===== src/rtl/riscv_pkg.sv =====
// Shared RISC-V core types: register address and data widths, writeback source select, buffer entry.
// Latency: none (types and constants only).
// Backpressure: none.
package riscv_pkg;

  localparam int XLEN       = 32;
  localparam int REG_ADDR_W = 5;

  typedef enum logic [1:0] {
    WB_NONE,
    WB_ALU,
    WB_LNG
  } wb_src_e;

  // One buffered long-latency result: destination register and value.
  typedef struct packed {
    logic [REG_ADDR_W-1:0] rd;
    logic [XLEN-1:0]       data;
  } wb_ent_t;

endpackage


===== src/rtl/wb_fifo.sv =====
// Small FIFO holding long-latency writeback results until the regfile port is free.
// Latency: a push is visible at the head the cycle after it is written.
// Backpressure: none internally; the caller only pushes below DEPTH and only pops when nonempty.
module wb_fifo #(
  parameter int DEPTH = 2,
  parameter int W     = 37
) (
  input  logic                   clk,
  input  logic                   rst,
  input  logic                   push,
  input  logic [W-1:0]           push_data,
  input  logic                   pop,
  output logic [$clog2(DEPTH):0] count,
  output logic [W-1:0]           head
);

  localparam int PW = $clog2(DEPTH);
  localparam int CW = PW + 1;

  logic [W-1:0]  mem [DEPTH];
  logic [PW-1:0] wr_ptr;
  logic [PW-1:0] rd_ptr;

  // Pointers and occupancy; DEPTH is a power of two so pointers wrap naturally.
  always_ff @(posedge clk) begin
    if (rst) begin
      wr_ptr <= '0;
      rd_ptr <= '0;
      count  <= '0;
    end else begin
      if (push) wr_ptr <= wr_ptr + 1'b1;
      if (pop)  rd_ptr <= rd_ptr + 1'b1;
      count <= count + CW'(push) - CW'(pop);
    end
  end

  // Storage is not reset; occupancy alone decides what is valid.
  always_ff @(posedge clk) begin
    if (push) mem[wr_ptr] <= push_data;
  end

  assign head = mem[rd_ptr];

endmodule


===== src/rtl/wb_arbiter.sv =====
// Writeback arbiter: merges single-cycle ALU results and buffered long-latency results onto one regfile port.
// Latency: one cycle from selection to o_rd_*; scoreboard query is combinational.
// Backpressure: o_lng_ready drops when the buffer is full; o_alu_hold asks upstream to skip the ALU next cycle.
module wb_arbiter
  import riscv_pkg::*;
#(
  parameter int DEPTH   = 2,
  parameter int AGE_MAX = 4
) (
  input  logic                  i_clk,
  input  logic                  i_rst,
  input  logic                  i_alu_valid,
  input  logic [REG_ADDR_W-1:0] i_alu_rd,
  input  logic [XLEN-1:0]       i_alu_data,
  input  logic                  i_lng_valid,
  input  logic [REG_ADDR_W-1:0] i_lng_rd,
  input  logic [XLEN-1:0]       i_lng_data,
  output logic                  o_lng_ready,
  input  logic                  i_iss_valid,
  input  logic [REG_ADDR_W-1:0] i_iss_rd,
  input  logic [REG_ADDR_W-1:0] i_rs1_addr,
  input  logic [REG_ADDR_W-1:0] i_rs2_addr,
  output logic                  o_rs1_pend,
  output logic                  o_rs2_pend,
  output logic [REG_ADDR_W-1:0] o_rd_addr,
  output logic [XLEN-1:0]       o_rd_data,
  output logic                  o_rd_wren,
  output logic                  o_alu_hold
);

  localparam int CW = $clog2(DEPTH) + 1;
  localparam int AW = $clog2(AGE_MAX + 1);

  logic [CW-1:0] count;
  wb_ent_t       head;
  wb_ent_t       push_ent;
  logic          nonempty;
  logic          push;
  logic          pop;
  wb_src_e       sel;
  logic [AW-1:0] age;
  logic [AW-1:0] age_inc;
  logic [31:0]   pend;
  logic [31:0]   pend_set;
  logic [31:0]   pend_clr;
  logic [31:0]   pend_nxt;

  assign nonempty    = (count != '0);
  assign o_lng_ready = (count < CW'(DEPTH));
  assign push        = i_lng_valid && o_lng_ready && (i_lng_rd != '0) && !i_rst;
  assign pop         = (sel == WB_LNG) && !i_rst;
  assign push_ent    = '{rd: i_lng_rd, data: i_lng_data};
  assign age_inc     = (age == AW'(AGE_MAX)) ? age : age + 1'b1;

  wb_fifo #(
    .DEPTH (DEPTH),
    .W     ($bits(wb_ent_t))
  ) u_fifo (
    .clk       (i_clk),
    .rst       (i_rst),
    .push      (push),
    .push_data (push_ent),
    .pop       (pop),
    .count     (count),
    .head      (head)
  );

  // Source select: an aged head under hold beats the ALU, otherwise the ALU has priority.
  always_comb begin
    sel = WB_NONE;
    if (o_alu_hold && nonempty) begin
      sel = WB_LNG;
    end else if (i_alu_valid && (i_alu_rd != '0)) begin
      sel = WB_ALU;
    end else if (nonempty) begin
      sel = WB_LNG;
    end
  end

  // Scoreboard next value: a new issue to rd overrides the clear from its own writeback.
  always_comb begin
    pend_set = '0;
    pend_clr = '0;
    if (sel == WB_LNG) pend_clr[head.rd] = 1'b1;
    if (i_iss_valid && (i_iss_rd != '0)) pend_set[i_iss_rd] = 1'b1;
    pend_nxt    = (pend & ~pend_clr) | pend_set;
    pend_nxt[0] = 1'b0;
  end

  // Regfile write port; address and data hold when nothing is selected.
  always_ff @(posedge i_clk) begin
    if (i_rst) begin
      o_rd_wren <= 1'b0;
      o_rd_addr <= '0;
      o_rd_data <= '0;
    end else begin
      o_rd_wren <= (sel != WB_NONE);
      if (sel == WB_ALU) begin
        o_rd_addr <= i_alu_rd;
        o_rd_data <= i_alu_data;
      end else if (sel == WB_LNG) begin
        o_rd_addr <= head.rd;
        o_rd_data <= head.data;
      end
    end
  end

  // Head age and starvation hold: hold rises once the head has waited AGE_MAX-1 cycles, drops on its pop.
  always_ff @(posedge i_clk) begin
    if (i_rst) begin
      age        <= '0;
      o_alu_hold <= 1'b0;
    end else if (pop) begin
      age        <= '0;
      o_alu_hold <= 1'b0;
    end else if (nonempty) begin
      age <= age_inc;
      if (age_inc >= AW'(AGE_MAX - 1)) o_alu_hold <= 1'b1;
    end else begin
      age <= '0;
    end
  end

  // Pending-write scoreboard register.
  always_ff @(posedge i_clk) begin
    if (i_rst) pend <= '0;
    else       pend <= pend_nxt;
  end

  assign o_rs1_pend = pend[i_rs1_addr];
  assign o_rs2_pend = pend[i_rs2_addr];

endmodule

===== config.mk =====
export PLATFORM = asap7
export DESIGN_NAME = wb_arbiter
export DESIGN_NICKNAME = d
export VERILOG_FILES = /design/src/rtl/riscv_pkg.sv /design/src/rtl/wb_fifo.sv /design/src/rtl/wb_arbiter.sv
export SDC_FILE = /design/constraint.sdc
export NUM_CORES = 1
export LEC_CHECK = 0
export ABC_AREA = 0
export ABC_CLOCK_PERIOD_IN_PS = 448
export BUFFER_PORTS_ARGS = -buffer_cell BUFx2_ASAP7_75t_R
export CELL_PAD_IN_SITES_DETAIL_PLACEMENT = 2
export CELL_PAD_IN_SITES_GLOBAL_PLACEMENT = 2
export CORE_MARGIN = 1.2
export CORE_UTILIZATION = 40
export CORNER = BC
export DETAILED_ROUTE_END_ITERATION = 16
export GPL_ROUTABILITY_DRIVEN = 0
export GPL_TIMING_DRIVEN = 1
export PLACE_DENSITY_LB_ADDON = 0.1
export SKIP_CTS_REPAIR_TIMING = 1
export SLEW_MARGIN = 20
export SYNTH_ARGS = -nofsm -noshare
export SYNTH_HDL_FRONTEND = slang
export SYNTH_HIERARCHICAL = 1
export SYNTH_MINIMUM_KEEP_SIZE = 0
export SYNTH_SLANG_ARGS = --single-unit

===== constraint.sdc =====
# times in ps, capacitances in fF
create_clock -name i_clk -period 448 [get_ports i_clk]
set_input_delay 67.2 -clock i_clk [delete_from_list [all_inputs] [get_ports i_clk]]
set_output_delay 67.2 -clock i_clk [all_outputs]
set_load 1 [all_outputs]

* After elaboration in Yosys (flattened, before gate mapping)
Memories as Yosys holds them, arrays and structs flattened. A register that Yosys moved wholly into a read port is not among the register bits.
Index checks and enable logic that the tools add are counted.
** Operators by class
- Bitwise logic cells :: 4
- $add $sub $neg :: 5
- Order comparisons :: 8
- Muxes and demuxes :: 22
- Equality and inequality tests :: 3
- Reduce and logical (&&, ||, !) cells :: 19
** Operator list (number)
- $mux W32 :: 4
- $and A32 B32 Y32 :: 1
- $not A32 Y32 :: 1
- $or A32 B32 Y32 :: 1
- $lt A5 B6 Y1 const B :: 4
- $reduce_bool A5 Y1 :: 3
- $bmux W1 S5 :: 2
- $demux W1 S5 :: 2
- $ge A5 B1 Y1 const B :: 2
- $mux W5 :: 2
- $logic_and A1 B1 Y1 :: 9
- $mux W1 :: 8
- $mux W2 :: 3
- $reduce_bool A2 Y1 :: 3
- $add A3 B1 Y3 const B :: 1
- $eq A3 B3 Y1 const B :: 1
- $ge A3 B2 Y1 const B :: 1
- $mux W3 :: 1
- $reduce_or A3 Y1 :: 1
- $add A1 B1 Y1 const B :: 2
- $add A2 B1 Y2 :: 1
- $eq A2 B1 Y1 const B :: 1
- $eq A2 B2 Y1 const B :: 1
- $lt A2 B2 Y1 const B :: 1
- 5 further kinds :: 5
** Word-level totals
- Bits in writable memories :: 74
- Bits in registers :: 78
- Memories kept :: 1
** Memory list
- u_fifo.mem :: words 2, bits a word 37, read ports 1, clocked after memory_dff 1, write ports 1, line wb_fifo.sv:20 : logic [W-1:0] mem [DEPTH];

* Depth between registers and ports, before layout
Gate-level depths: netlist (run 1).
- Depth in word-level cells :: 9
- Mapped depth :: 11
- Mapped depth without buffers :: 8

* Modules after synthesis
Netlist (run 1), hierarchy kept.
** By module, submodules not included
- wb_arbiter :: times used 1, area each 65.275 µm², cells each 565
- wb_fifo :: times used 1, area each 50.301 µm², cells each 384

* Least setup slack after synthesis (run 1)
Ideal clock, no wire load.
- Kind :: input to register
- From :: in i_rst
- To :: mem u_fifo.mem[1][10]
- Path slack :: 192.9 ps
- Arrival time :: 240.0 ps
- Data required time :: 433.0 ps
- Stages :: 9
- Path buffers :: 4
- Setup time :: 15.0 ps
- Cells stage by stage :: BUFx2 > INVx1 > BUFx2 > AND4x1 > INVx2 > NOR2x2 > BUFx12f > BUFx3 > AO21x2
** On the way
- Cells in the longest elaborated chain, start to end :: 4
** Ends and longest elaborated chain
- start, declared :: line wb_arbiter.sv:11 : input logic i_rst,
- $logic_not A1 Y1 :: line wb_arbiter.sv:50 : assign push = i_lng_valid && o_lng_ready && (i_lng_rd != '0) && !i_rst;
- $logic_and A1 B1 Y1 :: line wb_arbiter.sv:50
- named net push :: line wb_arbiter.sv:38 : logic push;
- $mux W1 :: line wb_fifo.sv:39 : if (push) mem[wr_ptr] <= push_data;
- $mux W1 (implied by the code) :: line wb_fifo.sv:39
- end, declared :: line wb_fifo.sv:20
The timed path passes the listed nets, and every way through them passes these cells.

* Final worst setup path (run 1)
- From :: in i_rs1_addr[1]
- To :: out o_rs1_pend
** On the way
- Cells in the longest elaborated chain, start to end :: 2
** Ends and longest elaborated chain
- start, declared :: line wb_arbiter.sv:21 : input logic [REG_ADDR_W-1:0] i_rs1_addr,
- $bmux W1 S5 :: line wb_arbiter.sv:130 : assign o_rs1_pend = pend[i_rs1_addr];
- $mux W1 (implied by the code) :: line wb_arbiter.sv:130
- end, declared :: line wb_arbiter.sv:23 : output logic o_rs1_pend,
Every way passes these cells. The select of a mux whose other input is x is not followed.

==> flow_summary.json, run 1 <==
{
  "fin_nets": 1141,
  "drive_above_1_share": 0.343,
  "relSlewSlack": 0.334,
  "syn2layout_area_growth_pct": 11.2,
  "swShare": 0.295,
  "grt_pass1_vias": 8227,
  "cts_root_buf": "BUFx4",
  "vias_per_cell": 6.88,
  "die_h_um": 19.4,
  "fin_crit_ps": 313,
  "tns_ps": 0,
  "drc": 0,
  "start_util": 0.407,
  "ys_types": 32,
  "core_um2": 284,
  "post_drt_wl_per_cell_um": 2.20,
  "synth_top_area_cell": "DFFHQNx1",
  "layout_common_cells": "DFFHQNx1, NAND2x1, BUFx2",
  "required_ps": 381,
  "clock_latency_ps": 63,
  "final_area_um2": 129,
  "min_path_type": "in -> reg",
  "postSynthCellCount": 949,
  "period_share": 0.698,
  "track_usage": 0.0842,
  "hold_viol": 0,
  "crit_type": "in -> out",
  "dr.pass1.iters": 4,
  "grt_pass1_wl_mm": 4.16,
  "h-tree-depth": 4,
  "grt_max_degree": 76,
  "cts_buffer_depth": 2,
  "ir_worst_vdd_v": 0.00334,
  "worst_pin_slew_ps": 213,
  "yosys_register_bits": 152,
  "clockPowerShare": 0.284,
  "start_kind": "input port",
  "status": "complete, no violations",
  "vias": 8138,
  "synth_top_area_share": 0.383,
  "rsz0062_at_grt": "false",
  "synth-xor-area-share": 0.00555,
  "p_switching_uw": 534,
  "cts_made_buffers": 17,
  "detail-route-antenna-nets": 0,
  "die_x_um": 19.4,
  "p_per_area_mw_per_mm2": 14100,
  "synth_compound_area_frac": 0.260,
  "path_clk_slew_ps": 13,
  "dp_cells": 1152,
  "synth.area.top_cells": "DFFHQNx1, NAND2x1, OA21x2, NOR2x1, AO21x1",
  "grt-ovfl-total": 0,
  "io_pins": 136,
  "setup_viol": 0,
  "final_cells": 1182,
  "worst_clock_skew_ps": 3.91,
  "synth_comb_area_leader": "compound AO/OA/AOI/OAI gates",
  "synthSimpleGateAreaFrac": 0.248,
  "nFillCells": 1905,
  "diodes": 0,
  "rows": 62,
  "final_common_cell": "DFFHQNx1",
  "sequentialPowerShare": 0.423,
  "fmax_ghz": 3.20,
  "syn_nets": 1043,
  "fin_util": 0.453,
  "cts_tree": "built",
  "syn_area_um2": 116,
  "cap_violations": 0,
  "synth.yosys.warnings": 33,
  "drt_iter0_drc": 195,
  "drv_slew": 0,
  "avgSynthCellArea_um2": 0.122,
  "die_area_um2": 376,
  "dpl-instance-area_um2": 123,
  "hpwl_mm": 1.85,
  "synth_seq_area_share": 0.383,
  "endpoint_kind": "output pin",
  "cp_max_fo": 25,
  "synthAdderAreaFrac": 0,
  "comb_power_share": 0.293,
  "cp_data_arrival_time_ps": 245,
  "leakage_uw": 0.0781,
  "routed_wl_mm": 2.60,
  "hold_slack_ps": 17.5,
  "internal-power_uw": 1270,
  "port_buffers": 135,
  "clkSinkCount": 152
}
[state kept, by name, indices dropped and copies added, names as in the netlist, named ones only]
| name | flops |
|---|---|
| o_rd_addr | 5 |
| u_fifo/count | 2 |
| u_fifo/rd_ptr | 1 |
| o_alu_hold | 1 |
| u_fifo/wr_ptr | 1 |
| u_fifo/mem | 74 |
| age | 3 |
| pend | 31 |
| o_rd_wren | 1 |
| o_rd_data | 32 |
[cell families after synthesis]
logic type             count (synthesis)
AND/OR/NAND/NOR                      318
AO/OA/AOI/OAI                        291
buffers and inverters                184
flip-flops                           152
XOR/XNOR                               4
[Yosys cell counts]
master,n
OR4x1,13
NAND2x1,141
AO32x1,7
NOR2x2,1
XNOR2x2,4
AOI21x1,31
BUFx12f,8
AND3x1,15
OR3x1,23
OA211x2,53
AO21x2,30
INVx1,120
AO22x1,2
DFFHQNx1,152
AND4x1,6
AOI211x1,1
BUFx6f,1
NOR3x1,2
BUFx2,32
INVx2,1
AO221x1,1
AND4x2,2
AND2x2,13
OA21x2,82
BUFx3,19
AO21x1,81
AND2x4,1
NOR2x1,91
OAI21x1,3
BUFx4f,3
OR5x1,8
OR2x2,2
[worst max-delay path: stages]
cell	delay, ps
BUFx2	38
INVx1	30
OA211x2	36
OA21x2	17
OR4x1	25
AND4x1	13
BUFx2	13
[power by group through the flow]
stage | Clock, µW | Combinational [µW] | Sequential (µW)
after global routing | 537 | 562 | 771
after floorplan | 0 | 475 | 771
final | 514 | 530 | 764
after detailed placement | 0 | 531 | 781
after CTS | 522 | 534 | 766
after global placement | 0 | 527 | 780
[final timing paths]
check | start | to | slack (ps) | depth (start not counted)
worst max-delay path | i_rs1_addr[1] | o_rs1_pend | 135 | 7
worst min-delay path | i_lng_data[0] | u_fifo/mem[1][0]$_DFFE_PP_ | 18 | 2
worst max register to register | u_fifo/count[1]$_SDFF_PP0_ | u_fifo/count[1]$_SDFF_PP0_ | 173 | 8
worst min register to register | u_fifo/count[1]$_SDFF_PP0_ | u_fifo/count[1]$_SDFF_PP0_ | 45 | 2
[metrics by stage]
stage               power, µW  setup slack, ps
floorplan                1250              193
global placement         1310              136
detailed placement       1310              135
CTS                      1820              136
global route             1870              127
finish                   1810              135
[metal layers]
metal / vias to the layer above / track usage / wire, µm
M4: 77 / 0.0285 / 169
M7: - / 0 / 0
M2: 4419 / 0.203 / 1190
M1: 3337 / - / -
M6: 0 / 0 / 0
M5: 0 / 0.0277 / 104
M3: 305 / 0.154 / 1140
[area by class of cell]
| type | count | area (µm²) | share of cell area |
|---|---|---|---|
| multi-input cells | 613 | 59.4 | 0.462 |
| flip-flops and latches | 152 | 44.3 | 0.345 |
| repair buffers | 142 | 10.6 | 0.0822 |
| inverters | 121 | 5.31 | 0.0413 |
| clock buffers | 22 | 4.62 | 0.0360 |
| well taps | 124 | 3.62 | 0.0281 |
| clock inverters | 8 | 0.700 | 0.00545 |
No activity file was read; power rests on OpenSTA's default activity.
==> run 2: changes to the inputs <==
--- a/config.mk
+++ b/config.mk
@@ -6,12 +6,12 @@
 export NUM_CORES = 1
 export LEC_CHECK = 0
 export ABC_AREA = 0
-export ABC_CLOCK_PERIOD_IN_PS = 448
+export ABC_CLOCK_PERIOD_IN_PS = 320
 export BUFFER_PORTS_ARGS = -buffer_cell BUFx2_ASAP7_75t_R
 export CELL_PAD_IN_SITES_DETAIL_PLACEMENT = 2
 export CELL_PAD_IN_SITES_GLOBAL_PLACEMENT = 2
 export CORE_MARGIN = 1.2
-export CORE_UTILIZATION = 40
+export CORE_UTILIZATION = 37
 export CORNER = BC
 export DETAILED_ROUTE_END_ITERATION = 16
 export GPL_ROUTABILITY_DRIVEN = 0
==> constraint.sdc (replaced) <==
# times in ps, capacitances in fF
create_clock -name i_clk -period 320 [get_ports i_clk]
set_input_delay 48 -clock i_clk [delete_from_list [all_inputs] [get_ports i_clk]]
set_output_delay 48 -clock i_clk [all_outputs]
set_load 1 [all_outputs]
==> flow_summary.json, run 2 (synthesized netlist as in run 1, its figures left out) <==
{
  "syn2layout_area_growth_pct": 16.4,
  "rows": 64,
  "layout_common_cells": "BUFx2, DFFHQNx1, NAND2x1",
  "relSlewSlack": 0.572,
  "crit_type": "in -> out",
  "routed_wl_mm": 2.70,
  "detail-route-antenna-nets": 0,
  "path_common_cell": "BUFx2",
  "clock_latency_ps": 64,
  "m3WireLength_mm": 1.23,
  "dpl-instance-area_um2": 124,
  "endpoint_kind": "output pin",
  "die_h_um": 20.1,
  "vias": 8407,
  "min_to": "o_rd_data[9]$_SDFFE_PP0P_",
  "worst_clock_skew_ps": 5.09,
  "leakage_uw": 0.0825,
  "wl_m2_mm": 1.24,
  "vias_per_cell": 6.74,
  "path_clk_slew_ps": 13,
  "h-tree-depth": 4,
  "fmax_ghz": 3.64,
  "min_path_type": "in -> reg",
  "cp_slowest_cell": "BUFx2",
  "period_share": 0.859,
  "track_usage": 0.0805,
  "cp_max_fo": 25,
  "clkSinkCount": 152,
  "tns_ps": 0,
  "drc": 0,
  "cap_violations": 0,
  "reg2reg_depth": 8,
  "cts_tree": "built",
  "total_power_uw": 2680,
  "final_area_um2": 134,
  "io_pins": 136,
  "ir_worst_vdd_v": 0.00511,
  "core_um2": 304,
  "post_drt_wl_per_cell_um": 2.17,
  "p_per_area_mw_per_mm2": 19900,
  "slowest_delay_ps": 37,
  "grt_pass1_vias": 8287,
  "hpwl_mm": 2.00,
  "whs_path_depth": 2,
  "required_ps": 272,
  "crit_buf_inv": 3,
  "nFillCells": 2062,
  "max_flop_register": "u_fifo/mem",
  "drt_iter0_drc": 169,
  "grt_max_degree": 44,
  "die_x_um": 20.1,
  "fin_crit_ps": 275,
  "grt-ovfl-total": 0,
  "top_regs": "u_fifo/mem (74), o_rd_data (32), pend (31)",
  "status": "complete, no violations",
  "r2r_slack_ps": 74,
  "hold_viol": 0,
  "hold_start": "i_alu_data[9]",
  "fin_nets": 1201,
  "r2r-start": "u_fifo/count[0]$_SDFF_PP0_",
  "cp_data_arrival_time_ps": 227,
  "drv_slew": 0,
  "worst_pin_slew_ps": 137,
  "port_buffers": 135,
  "cts_buffer_depth": 2,
  "dr.pass1.iters": 4,
  "cpLargestDelayFamily": "buffers and inverters",
  "largest_reg_flops": 74,
  "grt_pass1_wl_mm": 4.18,
  "start_util": 0.380,
  "start_kind": "input port",
  "rsz0062_at_grt": "false",
  "setup_viol": 0,
  "wl_m4_um": 140,
  "final_common_cell": "BUFx2",
  "path_cells": "BUFx2, INVx1, OA211x2, OA21x2, OR4x1, AND4x1, BUFx2",
  "r2r_end": "u_fifo/count[1]$_SDFF_PP0_",
  "drive_above_1_share": 0.379,
  "cts_made_buffers": 17,
  "die_area_um2": 403,
  "diodes": 0,
  "cts_root_buf": "BUFx4"
}
-- run 2: cell count changes in the layout (fill, tap and decap cells not counted) --
cell    previous run  this run
BUFx6f             2         5
BUFx3              5        11
BUFx2            135       188
BUFx24             1         4
INVx6              2         1
INVx3              5         4
INVx5              1         0
-- run 2: per-stage QoR --
step | util | hold slack, ps | worst slack [ps] | instances
6_report | 0.442 | 3.88 | 45.0 | 1248
5_1_grt | 0.442 | 0.166 | 38.6 | 1248
4_1_cts | 0.430 | -6.54 | 46.4 | 1197
3_5_place_dp | 0.409 | 43.6 | 46.6 | 1165
3_3_place_gp | 0.409 | 41.9 | 46.0 | 1165
2_1_floorplan | - | 40.6 | 69.8 | 949
-- run 2: worst register-to-register path: stages, from the launching register on --
cell and delay [ps]:
DFFHQNx1 44, INVx1 21, OR2x2 22, AO221x2 49, AND3x1 34, INVx1 12, AND3x1 16, OR3x1 23
AOI21x1 9
-- run 2: worst max-delay path by stage --
| stage | from | endpoint | depth (start not counted) |
|---|---|---|---|
| finish | i_rs1_addr[1] | o_rs1_pend | 7 |
| global route | i_rs1_addr[1] | o_rs1_pend | 7 |
| CTS | i_rs1_addr[1] | o_rs1_pend | 7 |
| detailed placement | i_rs1_addr[1] | o_rs1_pend | 7 |
| global placement | i_rs1_addr[1] | o_rs1_pend | 7 |
| floorplan | u_fifo/count[1]$_SDFF_PP0_ | u_fifo/count[1]$_SDFF_PP0_ | 11 |
-- run 2: layout make-up --
type	count	area, µm²	area share
multi-input cells	613	59.4	0.441
flip-flops and latches	152	44.3	0.330
repair buffers	202	15.3	0.113
clock buffers	27	6.08	0.0452
inverters	121	5.31	0.0395
well taps	128	3.73	0.0278
clock inverters	5	0.408	0.00304
-- run 2: routing by layer --
layer / vias up / GRT usage / part of all wire
M4: 75 / 0.0264 / 0.052
M6: 0 / 0 / 0
M5: 0 / 0.0273 / 0.033
M7: - / 0 / 0
M2: 4609 / 0.191 / 0.46
M1: 3459 / - / -
M3: 264 / 0.150 / 0.46
-- run 2: where the power goes --
part           switching [µW]  leakage, µW  internal, µW
Combinational             349       0.0522           413
Sequential                109       0.0241           960
Clock                     300      0.00619           548
Total                     757       0.0825          1920
==> run 3: changes to the inputs <==
--- a/config.mk
+++ b/config.mk
@@ -17,6 +17,7 @@
 export GPL_ROUTABILITY_DRIVEN = 0
 export GPL_TIMING_DRIVEN = 1
 export PLACE_DENSITY_LB_ADDON = 0.1
+export SETUP_SLACK_MARGIN = 50.0
 export SKIP_CTS_REPAIR_TIMING = 1
 export SLEW_MARGIN = 20
 export SYNTH_ARGS = -nofsm -noshare
==> flow_summary.json, run 3 (synthesized netlist as in run 1, its figures left out) <==
{
  "status": "complete, no violations",
  "nFillCells": 2064,
  "fin_nets": 1204,
  "post_drt_wl_per_cell_um": 2.17,
  "cp_slowest_cell": "DFFHQNx1",
  "syn2layout_area_growth_pct": 16.6,
  "final_cells": 1251,
  "layout_common_cells": "BUFx2, DFFHQNx1, NAND2x1",
  "crit_type": "reg -> out",
  "die_h_um": 20.1,
  "cap_violations": 0,
  "hold_viol": 0,
  "path_cells": "NAND2x1, OA211x2, OA21x2, OR4x1, AND4x1, BUFx3",
  "setup_viol": 0,
  "rsz0062_at_grt": "true",
  "worst_pin_slew_ps": 144,
  "grt_pass1_wl_mm": 4.18,
  "ir_worst_vdd_v": 0.00511,
  "swShare": 0.283,
  "worst_clock_skew_ps": 5.72,
  "top_regs": "u_fifo/mem (74), o_rd_data (32), pend (31)",
  "endpoint_kind": "output pin",
  "clock_latency_ps": 64,
  "grt_max_degree": 44,
  "tns_ps": 0,
  "grt-ovfl-total": 0,
  "relSlewSlack": 0.551,
  "grt_use_m3": 0.150,
  "p_switching_uw": 757,
  "final_common_cell": "BUFx2",
  "rows": 64,
  "fmax_ghz": 3.75,
  "io_pins": 136,
  "die_x_um": 20.1,
  "comb_power_share": 0.285,
  "max_flop_register": "u_fifo/mem",
  "period_share": 0.833,
  "dp_cells": 1165,
  "cts_root_buf": "BUFx4",
  "slowest_delay_ps": 49,
  "grt.busiest_layer": "M2",
  "detail-route-antenna-nets": 0,
  "drt_iter0_drc": 148,
  "m2_usage": 0.191,
  "fin_crit_ps": 267,
  "h-tree-depth": 4,
  "grt_use_m4": 0.0264,
  "cpLargestDelayFamily": "flip-flops",
  "dp_slack_ps": 46.6,
  "regArea_um2": 44.4,
  "final_area_um2": 135,
  "clockPowerShare": 0.316,
  "start_util": 0.380,
  "vias": 8419,
  "track_usage": 0.0805,
  "required_ps": 272,
  "core_um2": 304,
  "min_path_type": "in -> reg",
  "multi_input_area_um2": 59.4,
  "cts_buffer_depth": 2,
  "path_clk_slew_ps": 13,
  "die_area_um2": 403,
  "dpl-instance-area_um2": 124,
  "sequentialPowerShare": 0.399,
  "crit_buf_inv": 1,
  "drc": 0,
  "worst_slack_ps": 53.4,
  "drv_slew": 0,
  "internal-power_uw": 1920,
  "diodes": 0,
  "grt_pass1_vias": 8287,
  "p_per_area_mw_per_mm2": 19900,
  "routed_wl_mm": 2.71,
  "cp_max_fo": 3,
  "cts_tree": "built",
  "cts_made_buffers": 17,
  "start_kind": "flip-flop",
  "drive_above_1_share": 0.383,
  "hpwl_mm": 2.00,
  "dr.pass1.iters": 4,
  "leakage_uw": 0.0831,
  "port_buffers": 135,
  "largest_reg_flops": 74,
  "clkSinkCount": 152,
  "vias_per_cell": 6.73,
  "cp_data_arrival_time_ps": 219
}
-- run 3: cell types whose count changed in the layout (fill, tap and decap cells not counted) --
cell      previous run  this run
BUFx2              188       186
BUFx3               11        16
DFFHQNx1           151       149
DFFHQNx2             1         3
-- run 3: worst paths after layout --
kind                                   start                         end  slack, ps  cells past startpoint
setup / recovery          pend[5]$_SDFF_PP0_                  o_rs2_pend         53                      6
hold / removal                 i_alu_data[9]   o_rd_data[9]$_SDFFE_PP0P_          4                      2
setup reg to reg  u_fifo/count[0]$_SDFF_PP0_  u_fifo/count[1]$_SDFF_PP0_         74                      8
hold reg to reg   u_fifo/count[1]$_SDFF_PP0_  u_fifo/count[1]$_SDFF_PP0_         45                      2
-- run 3: final cells by class --
| cell class | instances | area share |
|---|---|---|
| tap | 128 | 0.0277 |
| inverter | 121 | 0.0394 |
| clock buffer | 27 | 0.0451 |
| clock inverter | 5 | 0.00303 |
| sequential | 152 | 0.329 |
| multi-input combinational | 613 | 0.440 |
| timing repair buffer | 205 | 0.115 |
-- run 3: per-layer routing --
metal	vias up	routed length, µm
M7	-	0
M6	0	0
M5	0	88
M4	75	144
M3	273	1240
M2	4606	1240
M1	3465	-
-- run 3: power by group through the flow --
stage | Clock (µW) | Sequential, µW | Combinational [µW]
6_report | 848 | 1070 | 762
5_1_grt | 879 | 1080 | 807
4_1_cts | 859 | 1070 | 754
3_5_place_dp | 0 | 1090 | 750
3_3_place_gp | 0 | 1090 | 744
2_1_floorplan | 0 | 1080 | 665
-- run 3: per-stage QoR --
| step | total power (µW) | utilization | hold WS (ps) |
|---|---|---|---|
| finish | 2680 | 0.443 | 4.04 |
| global route | 2760 | 0.443 | 0.166 |
| CTS | 2680 | 0.430 | -6.54 |
| detailed placement | 1840 | 0.409 | 43.6 |
| global placement | 1830 | 0.409 | 41.9 |
| floorplan | 1740 | - | 40.6 |
